==> src/rtl/uart_tx_frame.sv <==
// Parametrised UART transmitter with a one-entry holding register in front of the shifter.
// Latency: an accept at edge k drives the start bit after edge k+1; the frame lasts (1+DATA_BITS+par+STOP_BITS)*BIT_CLKS clocks.
// Backpressure: din_ready = !full; a word waiting in the holding register follows the current frame with zero idle clocks.
// Ports: clk/reset (async, active-high); din_valid/din_data/din_ready input handshake;
//        tx serial line (idle high); tx_busy frame active or word pending; tx_done one-cycle end-of-frame pulse.
`timescale 1ns/1ps
module uart_tx_frame #(
  parameter int CLK_HZ     = 22118400,
  parameter int BAUD       = 9600,
  parameter int OVERSAMPLE = 16,
  parameter int DATA_BITS  = 8,
  parameter int PARITY     = 0,
  parameter int STOP_BITS  = 1
) (
  input  logic                 clk,
  input  logic                 reset,
  input  logic                 din_valid,
  input  logic [DATA_BITS-1:0] din_data,
  output logic                 din_ready,
  output logic                 tx,
  output logic                 tx_busy,
  output logic                 tx_done
);

  localparam int DIV   = CLK_HZ / (BAUD * OVERSAMPLE) - 1;
  localparam int DIV_W = (DIV > 0) ? $clog2(DIV + 1) : 1;
  localparam int OS_W  = (OVERSAMPLE > 1) ? $clog2(OVERSAMPLE) : 1;

  localparam logic [DIV_W-1:0] DIV_MAX  = DIV_W'(DIV);
  localparam logic [OS_W-1:0]  OS_MAX   = OS_W'(OVERSAMPLE - 1);
  localparam logic [3:0]       DATA_MAX = 4'(DATA_BITS - 1);
  localparam logic [3:0]       STOP_MAX = 4'(STOP_BITS - 1);

  if (OVERSAMPLE < 4 || OVERSAMPLE > 16) begin : g_bad_os
    $error("uart_tx_frame: OVERSAMPLE must be 4..16");
  end
  if (DATA_BITS < 5 || DATA_BITS > 9) begin : g_bad_data
    $error("uart_tx_frame: DATA_BITS must be 5..9");
  end
  if (PARITY < 0 || PARITY > 2) begin : g_bad_par
    $error("uart_tx_frame: PARITY must be 0, 1 or 2");
  end
  if (STOP_BITS < 1 || STOP_BITS > 2) begin : g_bad_stop
    $error("uart_tx_frame: STOP_BITS must be 1 or 2");
  end
  if (DIV < 0) begin : g_bad_div
    $error("uart_tx_frame: CLK_HZ too low for BAUD*OVERSAMPLE");
  end

  typedef enum logic [2:0] {IDLE, START, DATA, PAR, STOP} state_t;

  state_t               state;
  logic [DIV_W-1:0]     baud_cnt;
  logic [OS_W-1:0]      os_cnt;
  logic [3:0]           bit_cnt;
  logic [DATA_BITS-1:0] shreg;
  logic [DATA_BITS-1:0] hold;
  logic                 par_bit;
  logic                 full;

  logic accept;
  logic tick;
  logic bit_end;
  logic frame_end;
  logic load;

  assign accept    = din_valid & ~full;
  assign tick      = (state != IDLE) && (baud_cnt == DIV_MAX);
  // A bit period ends on the last baud tick of the oversample group.
  assign bit_end   = tick && (os_cnt == OS_MAX);
  assign frame_end = (state == STOP) && bit_end && (bit_cnt == STOP_MAX);
  // The holding register drains either from IDLE or straight out of the
  // last stop bit, which is what gives back-to-back frames no idle gap.
  assign load      = full && ((state == IDLE) || frame_end);

  assign din_ready = ~full;
  assign tx_busy   = (state != IDLE) | full;

  always_ff @(posedge clk or posedge reset) begin
    if (reset) begin
      state    <= IDLE;
      baud_cnt <= '0;
      os_cnt   <= '0;
      bit_cnt  <= '0;
      shreg    <= '0;
      hold     <= '0;
      par_bit  <= 1'b0;
      full     <= 1'b0;
      tx       <= 1'b1;
      tx_done  <= 1'b0;
    end else begin
      tx_done <= 1'b0;

      if (accept) begin
        hold <= din_data;
        full <= 1'b1;
      end

      // Counters sit at zero in IDLE so the first bit is always full length;
      // they are never restarted across a back-to-back frame boundary.
      if (state == IDLE) begin
        baud_cnt <= '0;
        os_cnt   <= '0;
      end else if (tick) begin
        baud_cnt <= '0;
        os_cnt   <= (os_cnt == OS_MAX) ? '0 : os_cnt + OS_W'(1);
      end else begin
        baud_cnt <= baud_cnt + DIV_W'(1);
      end

      case (state)
        IDLE: begin
          tx <= 1'b1;
        end
        START: begin
          if (bit_end) begin
            tx      <= shreg[0];
            shreg   <= shreg >> 1;
            bit_cnt <= '0;
            state   <= DATA;
          end
        end
        DATA: begin
          if (bit_end) begin
            if (bit_cnt == DATA_MAX) begin
              bit_cnt <= '0;
              if (PARITY != 0) begin
                tx    <= par_bit;
                state <= PAR;
              end else begin
                tx    <= 1'b1;
                state <= STOP;
              end
            end else begin
              tx      <= shreg[0];
              shreg   <= shreg >> 1;
              bit_cnt <= bit_cnt + 4'd1;
            end
          end
        end
        PAR: begin
          if (bit_end) begin
            tx      <= 1'b1;
            bit_cnt <= '0;
            state   <= STOP;
          end
        end
        STOP: begin
          if (bit_end) begin
            if (bit_cnt == STOP_MAX) begin
              tx_done <= 1'b1;
              bit_cnt <= '0;
              state   <= IDLE;
            end else begin
              bit_cnt <= bit_cnt + 4'd1;
            end
          end
        end
        default: begin
          tx    <= 1'b1;
          state <= IDLE;
        end
      endcase

      // Placed last so it overrides the STOP->IDLE move when a word waits.
      if (load) begin
        shreg   <= hold;
        par_bit <= (PARITY == 1) ? ~^hold : ^hold;
        full    <= 1'b0;
        tx      <= 1'b0;
        state   <= START;
      end
    end
  end

endmodule

==> config.mk <==
export PLATFORM = ihp-sg13g2
export DESIGN_NAME = uart_tx_frame
export DESIGN_NICKNAME = d
export VERILOG_FILES = /design/src/rtl/uart_tx_frame.sv
export SDC_FILE = /design/constraint.sdc
export NUM_CORES = 1
export LEC_CHECK = 0
export ABC_AREA = 1
export BUFFER_PORTS_ARGS = -buffer_cell sg13g2_buf_1
export CAP_MARGIN = 25
export CORE_MARGIN = 24
export CORE_UTILIZATION = 59
export CTS_CLUSTER_SIZE = 7
export DETAILED_ROUTE_END_ITERATION = 8
export PLACE_DENSITY = 0.9
export SLEW_MARGIN = 25
export SYNTH_ARGS = -nofsm -noshare
export SYNTH_HDL_FRONTEND = slang
export SYNTH_SLANG_ARGS = --single-unit
==> constraint.sdc <==
create_clock -name clk -period 1.6 [get_ports clk]
set_clock_uncertainty 0.2 [all_clocks]
set_input_delay 0.24 -clock clk [delete_from_list [all_inputs] [get_ports clk]]
set_output_delay 0.24 -clock clk [all_outputs]
set_load 0.05 [all_outputs]
==> results.md, run 1 <==
* First DRT Iteration DRCs at 121
* CTS Buf Count at 9
* Largest net degree at the start of global routing at 9
* Max-fanout violation count at 0
* Worst endpoint data arrival time at 1.46 ns
* Initial antenna violation count at 0
* CP peak stage delay at 0.20 ns
* Worst-margin pin slew at 0.225 ns
* Synth warn at 1
* ANT cells at 0
* Placer Congestion at 0.471
* Router iterations before antenna repair at 4
* Die height at 124 µm
* Combinational power share at 5.0%
* CTS tree: done
* # H-tree levels at 3
* Crit path buffers/inverters at 2
* Layout area overhead at 15.9%
* Tightest Hold Check Type: in2reg
* Hold Fails Final Rpt at 0
* Mux contribution to synthesized area at 0.533%
* Post-synthesis sequential area ratio at 54.7%
* Routed length on Metal2 at 3030 µm
* Total core area at 0.00545 mm²
* Most used cell, CP: nand2_2
* Sw Ratio at 15.2%
* DP HPWL at 4130 µm
* PD cells at 470 mW/mm²
* Crit path kind: reg2reg
* Int Power at 1.57 mW
* Synthesized flop and latch total at 38
* Port Buffers at 14
* Leak pwr at 117 nW
* Clock Latency Late Sink at 0.22 ns
* Remaining DRCs at 0
* Crit-path slowest cell: dfrbpq_2
* Simple logic cell fraction of the synthesized area at 30.5%
* Root buffer cell: buf_4
* First-pass GRT wire length at 9220 µm
* Hold_ws at 0.0672 ns
* Slew headroom at 91.0%
* Crit-path max FO at 5
* Tot GR Track Use at 5.28%
* F_max at 645 MHz
* Minimum clock period at 1.55 ns
* Clk sinks at 38
* Die W at 124 µm
* Initial Utilization at 62.5%
* Syn_area_per_cell at 14.9 µm²
* Final Core Density at 72.4%
* Clock power share at 22.9%
* Via count at 1609
* CP top delay family: simple AND/OR/NAND/NOR gates
* Nets at 293
* Routed WL at 5790 µm
* Status: finished, final reports clean
* Net Sw Power at 282 µW
* Metal4 WL at 236 µm
* Synthesized area at 0.00340 mm²
* Max-slew violations at 0
* Vias in the first global route at 1624
* Global route overflow at 0
* DRT antenna net count at 0
* Standard-cell rows at 19
* Longest Clk Path Bufs at 2
* Fillers at 255
* Final setup vio count at 0
* Main combinational cell family by area after synthesis: simple AND/OR/NAND/NOR gates
* Critical Path RT at 1.51 ns
* Fin crit share at 96.9%
* Gate Count Post-Synth at 228
* Worst setup SP type: flop
* Area share of xor/xnor cells in the synthesized design at 0%
* Via density per instance at 5.71
* Synth unique cells at 24
* Die area at 0.0154 mm²
* Crit path cell chain: nand2_2, nor2b_2, nand2_2, nor3_2, nand3_1, nand2_2, nand2_2, buf_8, nand3_1, buf_4, nand2_2, nand2_1, nand2_1
* Syn nets at 239
* Sequential share of power at 72.0%
* Crit. End Element: flop
* Tapcell Cnt at 0
* WL per Instance at 20.5 µm
* Top-Level Pins at 15
* WL Metal3 at 2520 µm
* Peak VDD IR at 2.90 mV
* Clock-pin slew on the worst setup and hold paths at 0.04 ns
* Share of layout cells above drive strength 1 at 12.8%
* Max Cap Viol at 0
* Post-synthesis compound-gate area fraction at 6.61%
power by group through the flow:
stage	sequential [mW]	clock, mW	combinational [mW]
floorplan	1.34	0	0.0532
global placement	1.35	0	0.0780
detailed placement	1.35	0	0.0817
CTS	1.33	0.428	0.0922
global route	1.34	0.473	0.107
finish	1.33	0.425	0.0933
sequential cells by signal (all words and copies together) (netlist names):
name,flops
tx,1
os_cnt,4
full,1
bit_cnt,4
tx_done,1
baud_cnt,8
shreg,8
state,3
hold,8
cell usage in the layout (no fill, tap or decap), types with 8 or more instances in the layout:
master | Yosys | final
a21oi_1 | 9 | 9
nand2_1 | 61 | 59
nor3_1 | 12 | 11
nand2_2 | 7 | 9
inv_1 | 32 | 33
buf_4 | 0 | 12
buf_1 | 1 | 31
o21ai_1 | 13 | 13
nor2_1 | 31 | 30
dfrbpq_1 | 38 | 35
dlygate4sd3_1 | 0 | 8
metrics by stage:
step	cells	setup WS, ns	TNS (ns)	cell area [µm²]	power [mW]
after floorplan	228	0.167	0	3400	1.40
after global placement	257	0.105	0	3570	1.42
after detailed placement	257	0.0420	0	3570	1.43
after CTS	275	0.0320	0	3820	1.85
after global routing	282	-0.0459	-0.182	3940	1.92
final	282	0.0504	0	3940	1.85
logic make-up (layout without fill, tap and decap cells):
group | count (synthesis) | count (layout)
AND/OR/NAND/NOR | 129 | 129
flip-flops | 38 | 38
multiplexers | 1 | 1
buffers and inverters | 36 | 90
AO/OA/AOI/OAI | 24 | 24
synthesized netlist by cell type (all sizes together):
| master | number | area, µm² |
|---|---|---|
| dfrbpq | 38 | 1860 |
| and3 | 1 | 12.7 |
| nand2b | 3 | 32.7 |
| nor3 | 13 | 125 |
| nor2 | 31 | 225 |
| nand3 | 7 | 63.5 |
| nor2b | 4 | 39.9 |
| a21oi | 10 | 96.2 |
| inv | 33 | 185 |
| o21ai | 13 | 118 |
| nand4 | 1 | 10.9 |
| buf | 3 | 76.2 |
| and2 | 1 | 9.07 |
| nand2 | 68 | 519 |
| mux2 | 1 | 18.1 |
| a22oi | 1 | 10.8 |
worst reg2reg max path, delay by kind of cell, from the launching register on:
family | cells | stage delay [ns]
buffers and inverters | 2 | 0.21
and+or+nand+nor | 11 | 0.82
DFF | 1 | 0.20
layout make-up:
class,instances,area [µm²],area share (%)
flip-flops and latches,38,1870,47.3
multi-input cells,154,1300,32.9
clock buffers,9,131,3.31
repair buffers,46,450,11.4
clock inverters,2,10.9,0.276
inverters,33,187,4.74
layer usage:
layer,vias up,global-route usage (%),share of wire (%)
Metal1,847,-,-
Metal2,705,13.2,52
Metal3,57,8.46,44
Metal4,0,0,4.1
Metal5,-,0,0
path summary, 6_finish.rpt:
check                            start          end  slack [ns]  cells past startpoint
min                          din_valid      hold[0]        0.07                      3
min in group asynchronous        reset  baud_cnt[0]        0.14                      2
max in group asynchronous        reset      hold[2]        0.68                      4
max reg2reg                baud_cnt[0]     state[0]        0.05                     13
min reg2reg                baud_cnt[0]  baud_cnt[0]        0.08                      1
max                        baud_cnt[0]     state[0]        0.05                     13
what timing repair did:
action,CTS,global route
resized for setup,0,15
endpoints found under the setup margin,0,17
endpoints found under the hold margin,7,1
hold buffers,7,1
setup buffers,0,6
Power figures use the tool's default switching activity.
==> run 2, diff against run 1 <==
--- a/config.mk
+++ b/config.mk
@@ -13,6 +13,7 @@
 export CTS_CLUSTER_SIZE = 7
 export DETAILED_ROUTE_END_ITERATION = 8
 export PLACE_DENSITY = 0.9
+export SETUP_SLACK_MARGIN = 0.4
 export SLEW_MARGIN = 25
 export SYNTH_ARGS = -nofsm -noshare
 export SYNTH_HDL_FRONTEND = slang
==> results.md, run 2 (synthesis results as in run 1) <==
* Status: finished, final reports clean (unchanged)
* CTS tree: done (unchanged)
* Crit path cell chain: inv_2, nand2_2, nor2_2, nand2_2, nor3_2, nand3_1, nand2_2, nand2_2, buf_1, buf_1, buf_2, nand2_1, o21ai_1, nand2_1, nand2_1 (was nand2_2, nor2b_2, nand2_2, nor3_2, nand3_1, nand2_2, nand2_2, buf_8, nand3_1, buf_4, nand2_2, nand2_1, nand2_1)
* Via count at 1836 (was 1609)
* Clock Latency Late Sink at 0.22 ns (about the same)
* Setup slack, reg-to-reg at 0.00007 ns (was 0.05 ns)
* Hold Crit Start: din_data[4] (was din_valid)
* Hold_ws at 0.00466 ns (was 0.0672 ns)
* Top-Level Pins at 15 (unchanged)
* Port Buffers at 14 (unchanged)
* Max-fanout violation count at 0 (unchanged)
* Router iterations before antenna repair at 4 (unchanged)
* Final Power at 1.85 mW (about the same)
* Storage element area at 0.00187 mm² (about the same)
* PD cells at 431 mW/mm² (was 470 mW/mm²)
* Max Cap Viol at 0 (unchanged)
* Final setup vio count at 0 (unchanged)
* Routed WL at 6850 µm (was 5790 µm)
* Most common cell after layout, fill and taps aside: buf_1 (was nand2_1)
* Sw Ratio at 15.2% (about the same)
* Hold EP: hold[4] (was hold[0])
* DP HPWL at 3850 µm (was 4130 µm)
* Critical Path RT at 1.50 ns (was 1.51 ns)
* # H-tree levels at 3 (unchanged)
* Multi-input logic area at 0.00139 mm² (was 0.00130 mm²)
* Hold Fails Final Rpt at 0 (unchanged)
* ANT cells at 0 (unchanged)
* First-pass GRT wire length at 10200 µm (was 9220 µm)
* F_max at 625 MHz (was 645 MHz)
* Worst flop-to-flop path endpoint: shreg[0] (was state[0])
* Instance count on the critical path at 15 (was 13)
* R2R cell count at 15 (was 13)
* Clock power share at 22.7% (was 22.9%)
* Top flop regs: baud_cnt: 8 flops, hold: 8 flops, shreg: 8 flops (unchanged)
* Crit path buffers/inverters at 4 (was 2)
* Global route overflow at 0 (unchanged)
* Remaining DRCs at 0 (unchanged)
* Net Sw Power at 281 µW (was 282 µW)
* Crit. End Element: flop (unchanged)
* Minimum clock period at 1.60 ns (was 1.55 ns)
* CP peak stage delay at 0.20 ns (about the same)
* Nets at 319 (was 293)
* Vias in the first global route at 1716 (was 1624)
* Int Power at 1.57 mW (about the same)
* Initial Utilization at 62.5% (unchanged)
* Most used cell, CP: nand2_2 (unchanged)
* Die W at 124 µm (unchanged)
* Reg2reg start: baud_cnt[5] (was baud_cnt[0])
* Most frequent cells in the layout: buf_1, nand2_1, nand2_2, dfrbpq_1, nor2_1 (was nand2_1, dfrbpq_1, inv_1, buf_1, nor2_1)
* WL per Instance at 22.2 µm (was 20.5 µm)
* CTS Buf Count at 9 (unchanged)
* Worst-margin pin slew at 0.287 ns (was 0.225 ns)
* Standard-cell rows at 19 (unchanged)
* Clk sinks at 38 (unchanged)
* Largest net degree at the start of global routing at 9 (unchanged)
* Place WS at 0.0334 ns (was 0.0420 ns)
* Crit-path max FO at 4 (was 5)
* Tot GR Track Use at 5.83% (was 5.28%)
* Fin Setup TNS at 0 ns (unchanged)
* Peak VDD IR at 3.38 mV (was 2.90 mV)
* Worst setup SP type: flop (unchanged)
* Fin crit share at 100% (was 96.9%)
* Root buffer cell: buf_4 (unchanged)
* Slew headroom at 88.5% (was 91.0%)
* Crit path kind: reg2reg (unchanged)
* Total core area at 0.00545 mm² (unchanged)
* Leak pwr at 111 nW (was 117 nW)
* DRT antenna net count at 0 (unchanged)
* First DRT Iteration DRCs at 168 (was 121)
* Tightest Hold Check Type: in2reg (unchanged)
* CP top delay family: simple AND/OR/NAND/NOR gates (unchanged)
* Fillers at 184 (was 255)
* Placer Congestion at 0.469 (was 0.471)
* Layout area overhead at 26.2% (was 15.9%)
* RSZ-0062 raised after global routing: yes
* Worst hold path depth at 3 (unchanged)
* Tapcell Cnt at 0 (unchanged)
* Worst endpoint data arrival time at 1.50 ns (was 1.46 ns)
* Max-slew violations at 0 (unchanged)
* Initial antenna violation count at 0 (unchanged)
* Share of layout cells above drive strength 1 at 25.3% (was 12.8%)
* Longest Clk Path Bufs at 2 (unchanged)
* Sequential share of power at 72.2% (was 72.0%)
* Die height at 124 µm (unchanged)
* Setup ws final at 0.0000712 ns (was 0.0504 ns)
* Via density per instance at 5.96 (was 5.71)
* Final Core Density at 78.8% (was 72.4%)
* Clock-pin slew on the worst setup and hold paths at 0.04 ns (about the same)
* Crit-path slowest cell: dfrbpq_2 (unchanged)
* Die area at 0.0154 mm² (unchanged)
* Combinational power share at 5.0% (about the same)
-- run 2: cell count changes in the layout (fill, tap and decap cells not counted), moves of 3 or more --
cell / change
buf_8: +3
buf_1: +20
nand2_1: -23
inv_1: -6
nand2_2: +23
inv_2: +5
dfrbpq_2: +3
dfrbpq_1: -3
buf_2: +5
-- run 2: layer usage --
metal / global-route usage (%) / up-vias / wire, µm
Metal1: - / 905 / -
Metal3: 8.12 / 94 / 2620
Metal4: 0.0596 / 5 / 553
Metal5: 0 / - / 43
Metal2: 16.1 / 832 / 3630
-- run 2: timing repair --
action                                  CTS  global route
gates resized for setup                  24            34
hold buffers                              5             1
setup buffers                            31             5
endpoints found under the setup margin   22            30
hold endpoints to repair                  5             1
pin swaps                                 8            15
-- run 2: per-stage QoR --
step | cell area [µm²] | instances
global placement | 3570 | 255
detailed placement | 3570 | 255
finish | 4290 | 308
global route | 4290 | 308
floorplan | 3420 | 228
CTS | 4140 | 302
-- run 2: worst max path at each step --
stage | startpoint | end
6_report | baud_cnt[5] | shreg[0]
2_1_floorplan | baud_cnt[1] | shreg[0]
3_3_place_gp | baud_cnt[1] | bit_cnt[2]
3_5_place_dp | baud_cnt[1] | bit_cnt[2]
4_1_cts | baud_cnt[0] | tx
5_1_grt | baud_cnt[5] | shreg[0]
-- run 2: worst reg2reg max path, stage by stage (launching register included) --
cell and delay [ns]:
dfrbpq_2 0.20, inv_2 0.04, nand2_2 0.05, nor2_2 0.06, nand2_2 0.06, nor3_2 0.11, nand3_1 0.13, nand2_2 0.07
nand2_2 0.09, buf_1 0.10, buf_1 0.07, buf_2 0.08, nand2_1 0.03, o21ai_1 0.06, nand2_1 0.06, nand2_1 0.06
-- run 2: cell type report --
cell class,count,share of cell area (%)
inverter,33,5.03
clock buffer,9,3.04
sequential,38,43.6
timing repair buffer,72,15.8
multi-input combinational,154,32.3
clock inverter,2,0.253
-- run 2: power by group through the flow --
stage / clock network, mW / logic, mW / registers (mW)
after floorplan: 0 / 0.0535 / 1.34
after global placement: 0 / 0.0757 / 1.35
after detailed placement: 0 / 0.0796 / 1.35
after CTS: 0.425 / 0.0884 / 1.34
after global routing: 0.466 / 0.105 / 1.34
final: 0.421 / 0.0931 / 1.34
==> run 3, diff against run 2 <==
--- a/config.mk
+++ b/config.mk
@@ -12,7 +12,8 @@
 export CORE_UTILIZATION = 59
 export CTS_CLUSTER_SIZE = 7
 export DETAILED_ROUTE_END_ITERATION = 8
-export PLACE_DENSITY = 0.9
+export MAX_ROUTING_LAYER = Metal4
+export PLACE_DENSITY = 0.81
 export SETUP_SLACK_MARGIN = 0.4
 export SLEW_MARGIN = 25
 export SYNTH_ARGS = -nofsm -noshare
==> results.md, run 3 (synthesis results as in run 1) <==
* Tot GR Track Use at 7.87% (was 5.83%)
* Die W at 124 µm (unchanged)
* Hold EP: hold[1] (was hold[4])
* DP HPWL at 3960 µm (was 3850 µm)
* CTS Buf Count at 9 (unchanged)
* Combinational power share at 5.1% (was 5.0%)
* Peak VDD IR at 14.1 mV (was 3.38 mV)
* Minimum clock period at 1.69 ns (was 1.60 ns)
* Sw Ratio at 15.7% (was 15.2%)
* Max Cap Viol at 0 (unchanged)
* Max-slew violations at 0 (unchanged)
* Clock-pin slew on the worst setup and hold paths at 0.04 ns (about the same)
* Longest Clk Path Bufs at 2 (unchanged)
* Crit. End Element: flop (unchanged)
* Share of layout cells above drive strength 1 at 23.2% (was 25.3%)
* Final setup vio count at 17 (was 0)
* WL per Instance at 22.5 µm (was 22.2 µm)
* Metal4 usage at 0.0298% (was 0.0596%)
* Total core area at 0.00545 mm² (unchanged)
* Via count at 1812 (was 1836)
* Gr busiest metal: Metal2 (unchanged)
* Reg2reg start: baud_cnt[5] (unchanged)
* ANT cells at 0 (unchanged)
* Clock Latency Late Sink at 0.22 ns (about the same)
* Routed WL at 6980 µm (was 6850 µm)
* Hold_ws at 0.0143 ns (was 0.00466 ns)
* Nets at 321 (was 319)
* Most common cell after layout, fill and taps aside: buf_1 (unchanged)
* Initial antenna violation count at 0 (unchanged)
* Hold Crit Start: din_data[1] (was din_data[4])
* DRT antenna net count at 0 (unchanged)
* Worst endpoint data arrival time at 1.59 ns (was 1.50 ns)
* Tightest Hold Check Type: in2reg (unchanged)
* Metal3 usage at 8.07% (was 8.12%)
* Clock power share at 23.1% (was 22.7%)
* RSZ-0062 raised after global routing: yes (unchanged)
* R2R cell count at 15 (unchanged)
* Worst flop-to-flop path endpoint: shreg[1] (was shreg[0])
* Critical Path RT at 1.51 ns (was 1.50 ns)
* Worst hold path depth at 3 (unchanged)
* Placer Congestion at 0.573 (was 0.469)
* Top-Level Pins at 15 (unchanged)
* PD cells at 427 mW/mm² (was 431 mW/mm²)
* Most frequent cells in the layout: buf_1, nand2_1, dfrbpq_1, inv_1, nor2_1 (was buf_1, nand2_1, nand2_2, dfrbpq_1, nor2_1)
* Max-fanout violation count at 0 (unchanged)
* Leak pwr at 106 nW (was 111 nW)
* First-pass GRT wire length at 9840 µm (was 10200 µm)
* Clk sinks at 38 (unchanged)
* Grt Metal2 use at 15.4% (was 16.1%)
* CTS tree: done (unchanged)
* Via density per instance at 5.85 (was 5.96)
* Sequential share of power at 71.8% (was 72.2%)
* Fin cells at 310 (was 308)
* Final Core Density at 80.0% (was 78.8%)
* Crit path kind: reg2reg (unchanged)
* Port Buffers at 14 (unchanged)
* Status: finished, violations left (was finished, final reports clean)
* Slew headroom at 90.0% (was 88.5%)
* Placed insts at 255 (unchanged)
* Tapcell Cnt at 0 (unchanged)
* Largest net degree at the start of global routing at 9 (unchanged)
* Layout area overhead at 28.1% (was 26.2%)
* Violated checks: setup timing
* Standard-cell rows at 19 (unchanged)
* First DRT Iteration DRCs at 177 (was 168)
* Place WS at 0.0277 ns (was 0.0334 ns)
* Router iterations before antenna repair at 4 (unchanged)
* Int Power at 1.57 mW (about the same)
* Crit-path max FO at 5 (was 4)
* Global route overflow at 0 (unchanged)
* Net Sw Power at 292 µW (was 281 µW)
* Hold Fails Final Rpt at 0 (unchanged)
* Worst setup SP type: flop (unchanged)
* Die area at 0.0154 mm² (unchanged)
* Worst-margin pin slew at 0.250 ns (was 0.287 ns)
* Fillers at 194 (was 184)
* Remaining DRCs at 0 (unchanged)
* Top flop regs: baud_cnt: 8 flops, hold: 8 flops, shreg: 8 flops (unchanged)
* Vias in the first global route at 1644 (was 1716)
* Setup slack, reg-to-reg at -0.09 ns (was 0.00007 ns)
* Setup ws final at -0.0855 ns (was 0.0000712 ns)
* # H-tree levels at 3 (unchanged)
* Die height at 124 µm (unchanged)
* F_max at 593 MHz (was 625 MHz)
* Root buffer cell: buf_4 (unchanged)
* Fin crit share at 105% (was 100%)
* Initial Utilization at 62.5% (unchanged)
## run 3: changes by cell type in the layout (fill, tap and decap cells not counted), sizes merged
cell / previous run / this run
dlygate4sd3: 6 / 7
buf: 75 / 76
## run 3: layer usage
metal	up-vias	routed length, µm
Metal2	809	3810
Metal3	95	2650
Metal4	0	526
Metal5	-	0
Metal1	908	-
## run 3: final cells by class
cell class                      count  area (µm²)  area share (%)
Clock buffer                        9         131            3.00
Clock inverter                      2        10.9           0.250
Inverter                           33         203            4.66
Multi-Input combinational cell    154        1370            31.5
Sequential cell                    38        1880            43.0
Timing Repair Buffer               74         767            17.6
## run 3: worst max path at each step
stage / slack [ns] / end / cells after the start / startpoint
after detailed placement: 0.03 / shreg[4] / 12 / baud_cnt[1]
after global placement: 0.08 / shreg[3] / 12 / baud_cnt[1]
after global routing: -0.22 / shreg[1] / 13 / bit_cnt[0]
after CTS: 0.10 / shreg[3] / 13 / baud_cnt[1]
after floorplan: 0.19 / shreg[0] / 12 / baud_cnt[1]
final: -0.09 / shreg[1] / 15 / baud_cnt[5]
## run 3: timing repair
item	CTS	global route
pin swaps	6	8
hold endpoints to repair	6	1
hold buffers	6	1
setup endpoints to repair	21	32
cloned	0	0
setup buffers	28	9
resized for setup	20	33
## run 3: worst max-delay path, cell delays in order, from the launching register on
cell and delay, ns:
dfrbpq_2 0.20, inv_1 0.04, nand2_2 0.05, nor2_2 0.06, nand2_2 0.06, nor3_2 0.11, nand3_1 0.13, buf_1 0.11
buf_1 0.07, nand2_2 0.04, nand2_2 0.08, buf_8 0.11, buf_1 0.08, o21ai_1 0.11, nand2_1 0.10, nand2_1 0.05
## run 3: power by group through the flow
stage	registers, mW	clock network, mW	logic, mW
floorplan	1.34	0	0.0535
global placement	1.35	0	0.0776
detailed placement	1.35	0	0.0827
CTS	1.34	0.432	0.0910
global route	1.34	0.481	0.108
finish	1.34	0.430	0.0949
## run 3: per-stage QoR
step | instance area (µm²) | TNS [ns] | total power, mW
detailed placement | 3570 | 0 | 1.43
CTS | 4100 | 0 | 1.86
global route | 4360 | -2.94 | 1.93
floorplan | 3420 | 0 | 1.40
global placement | 3570 | 0 | 1.42
finish | 4360 | -0.724 | 1.86
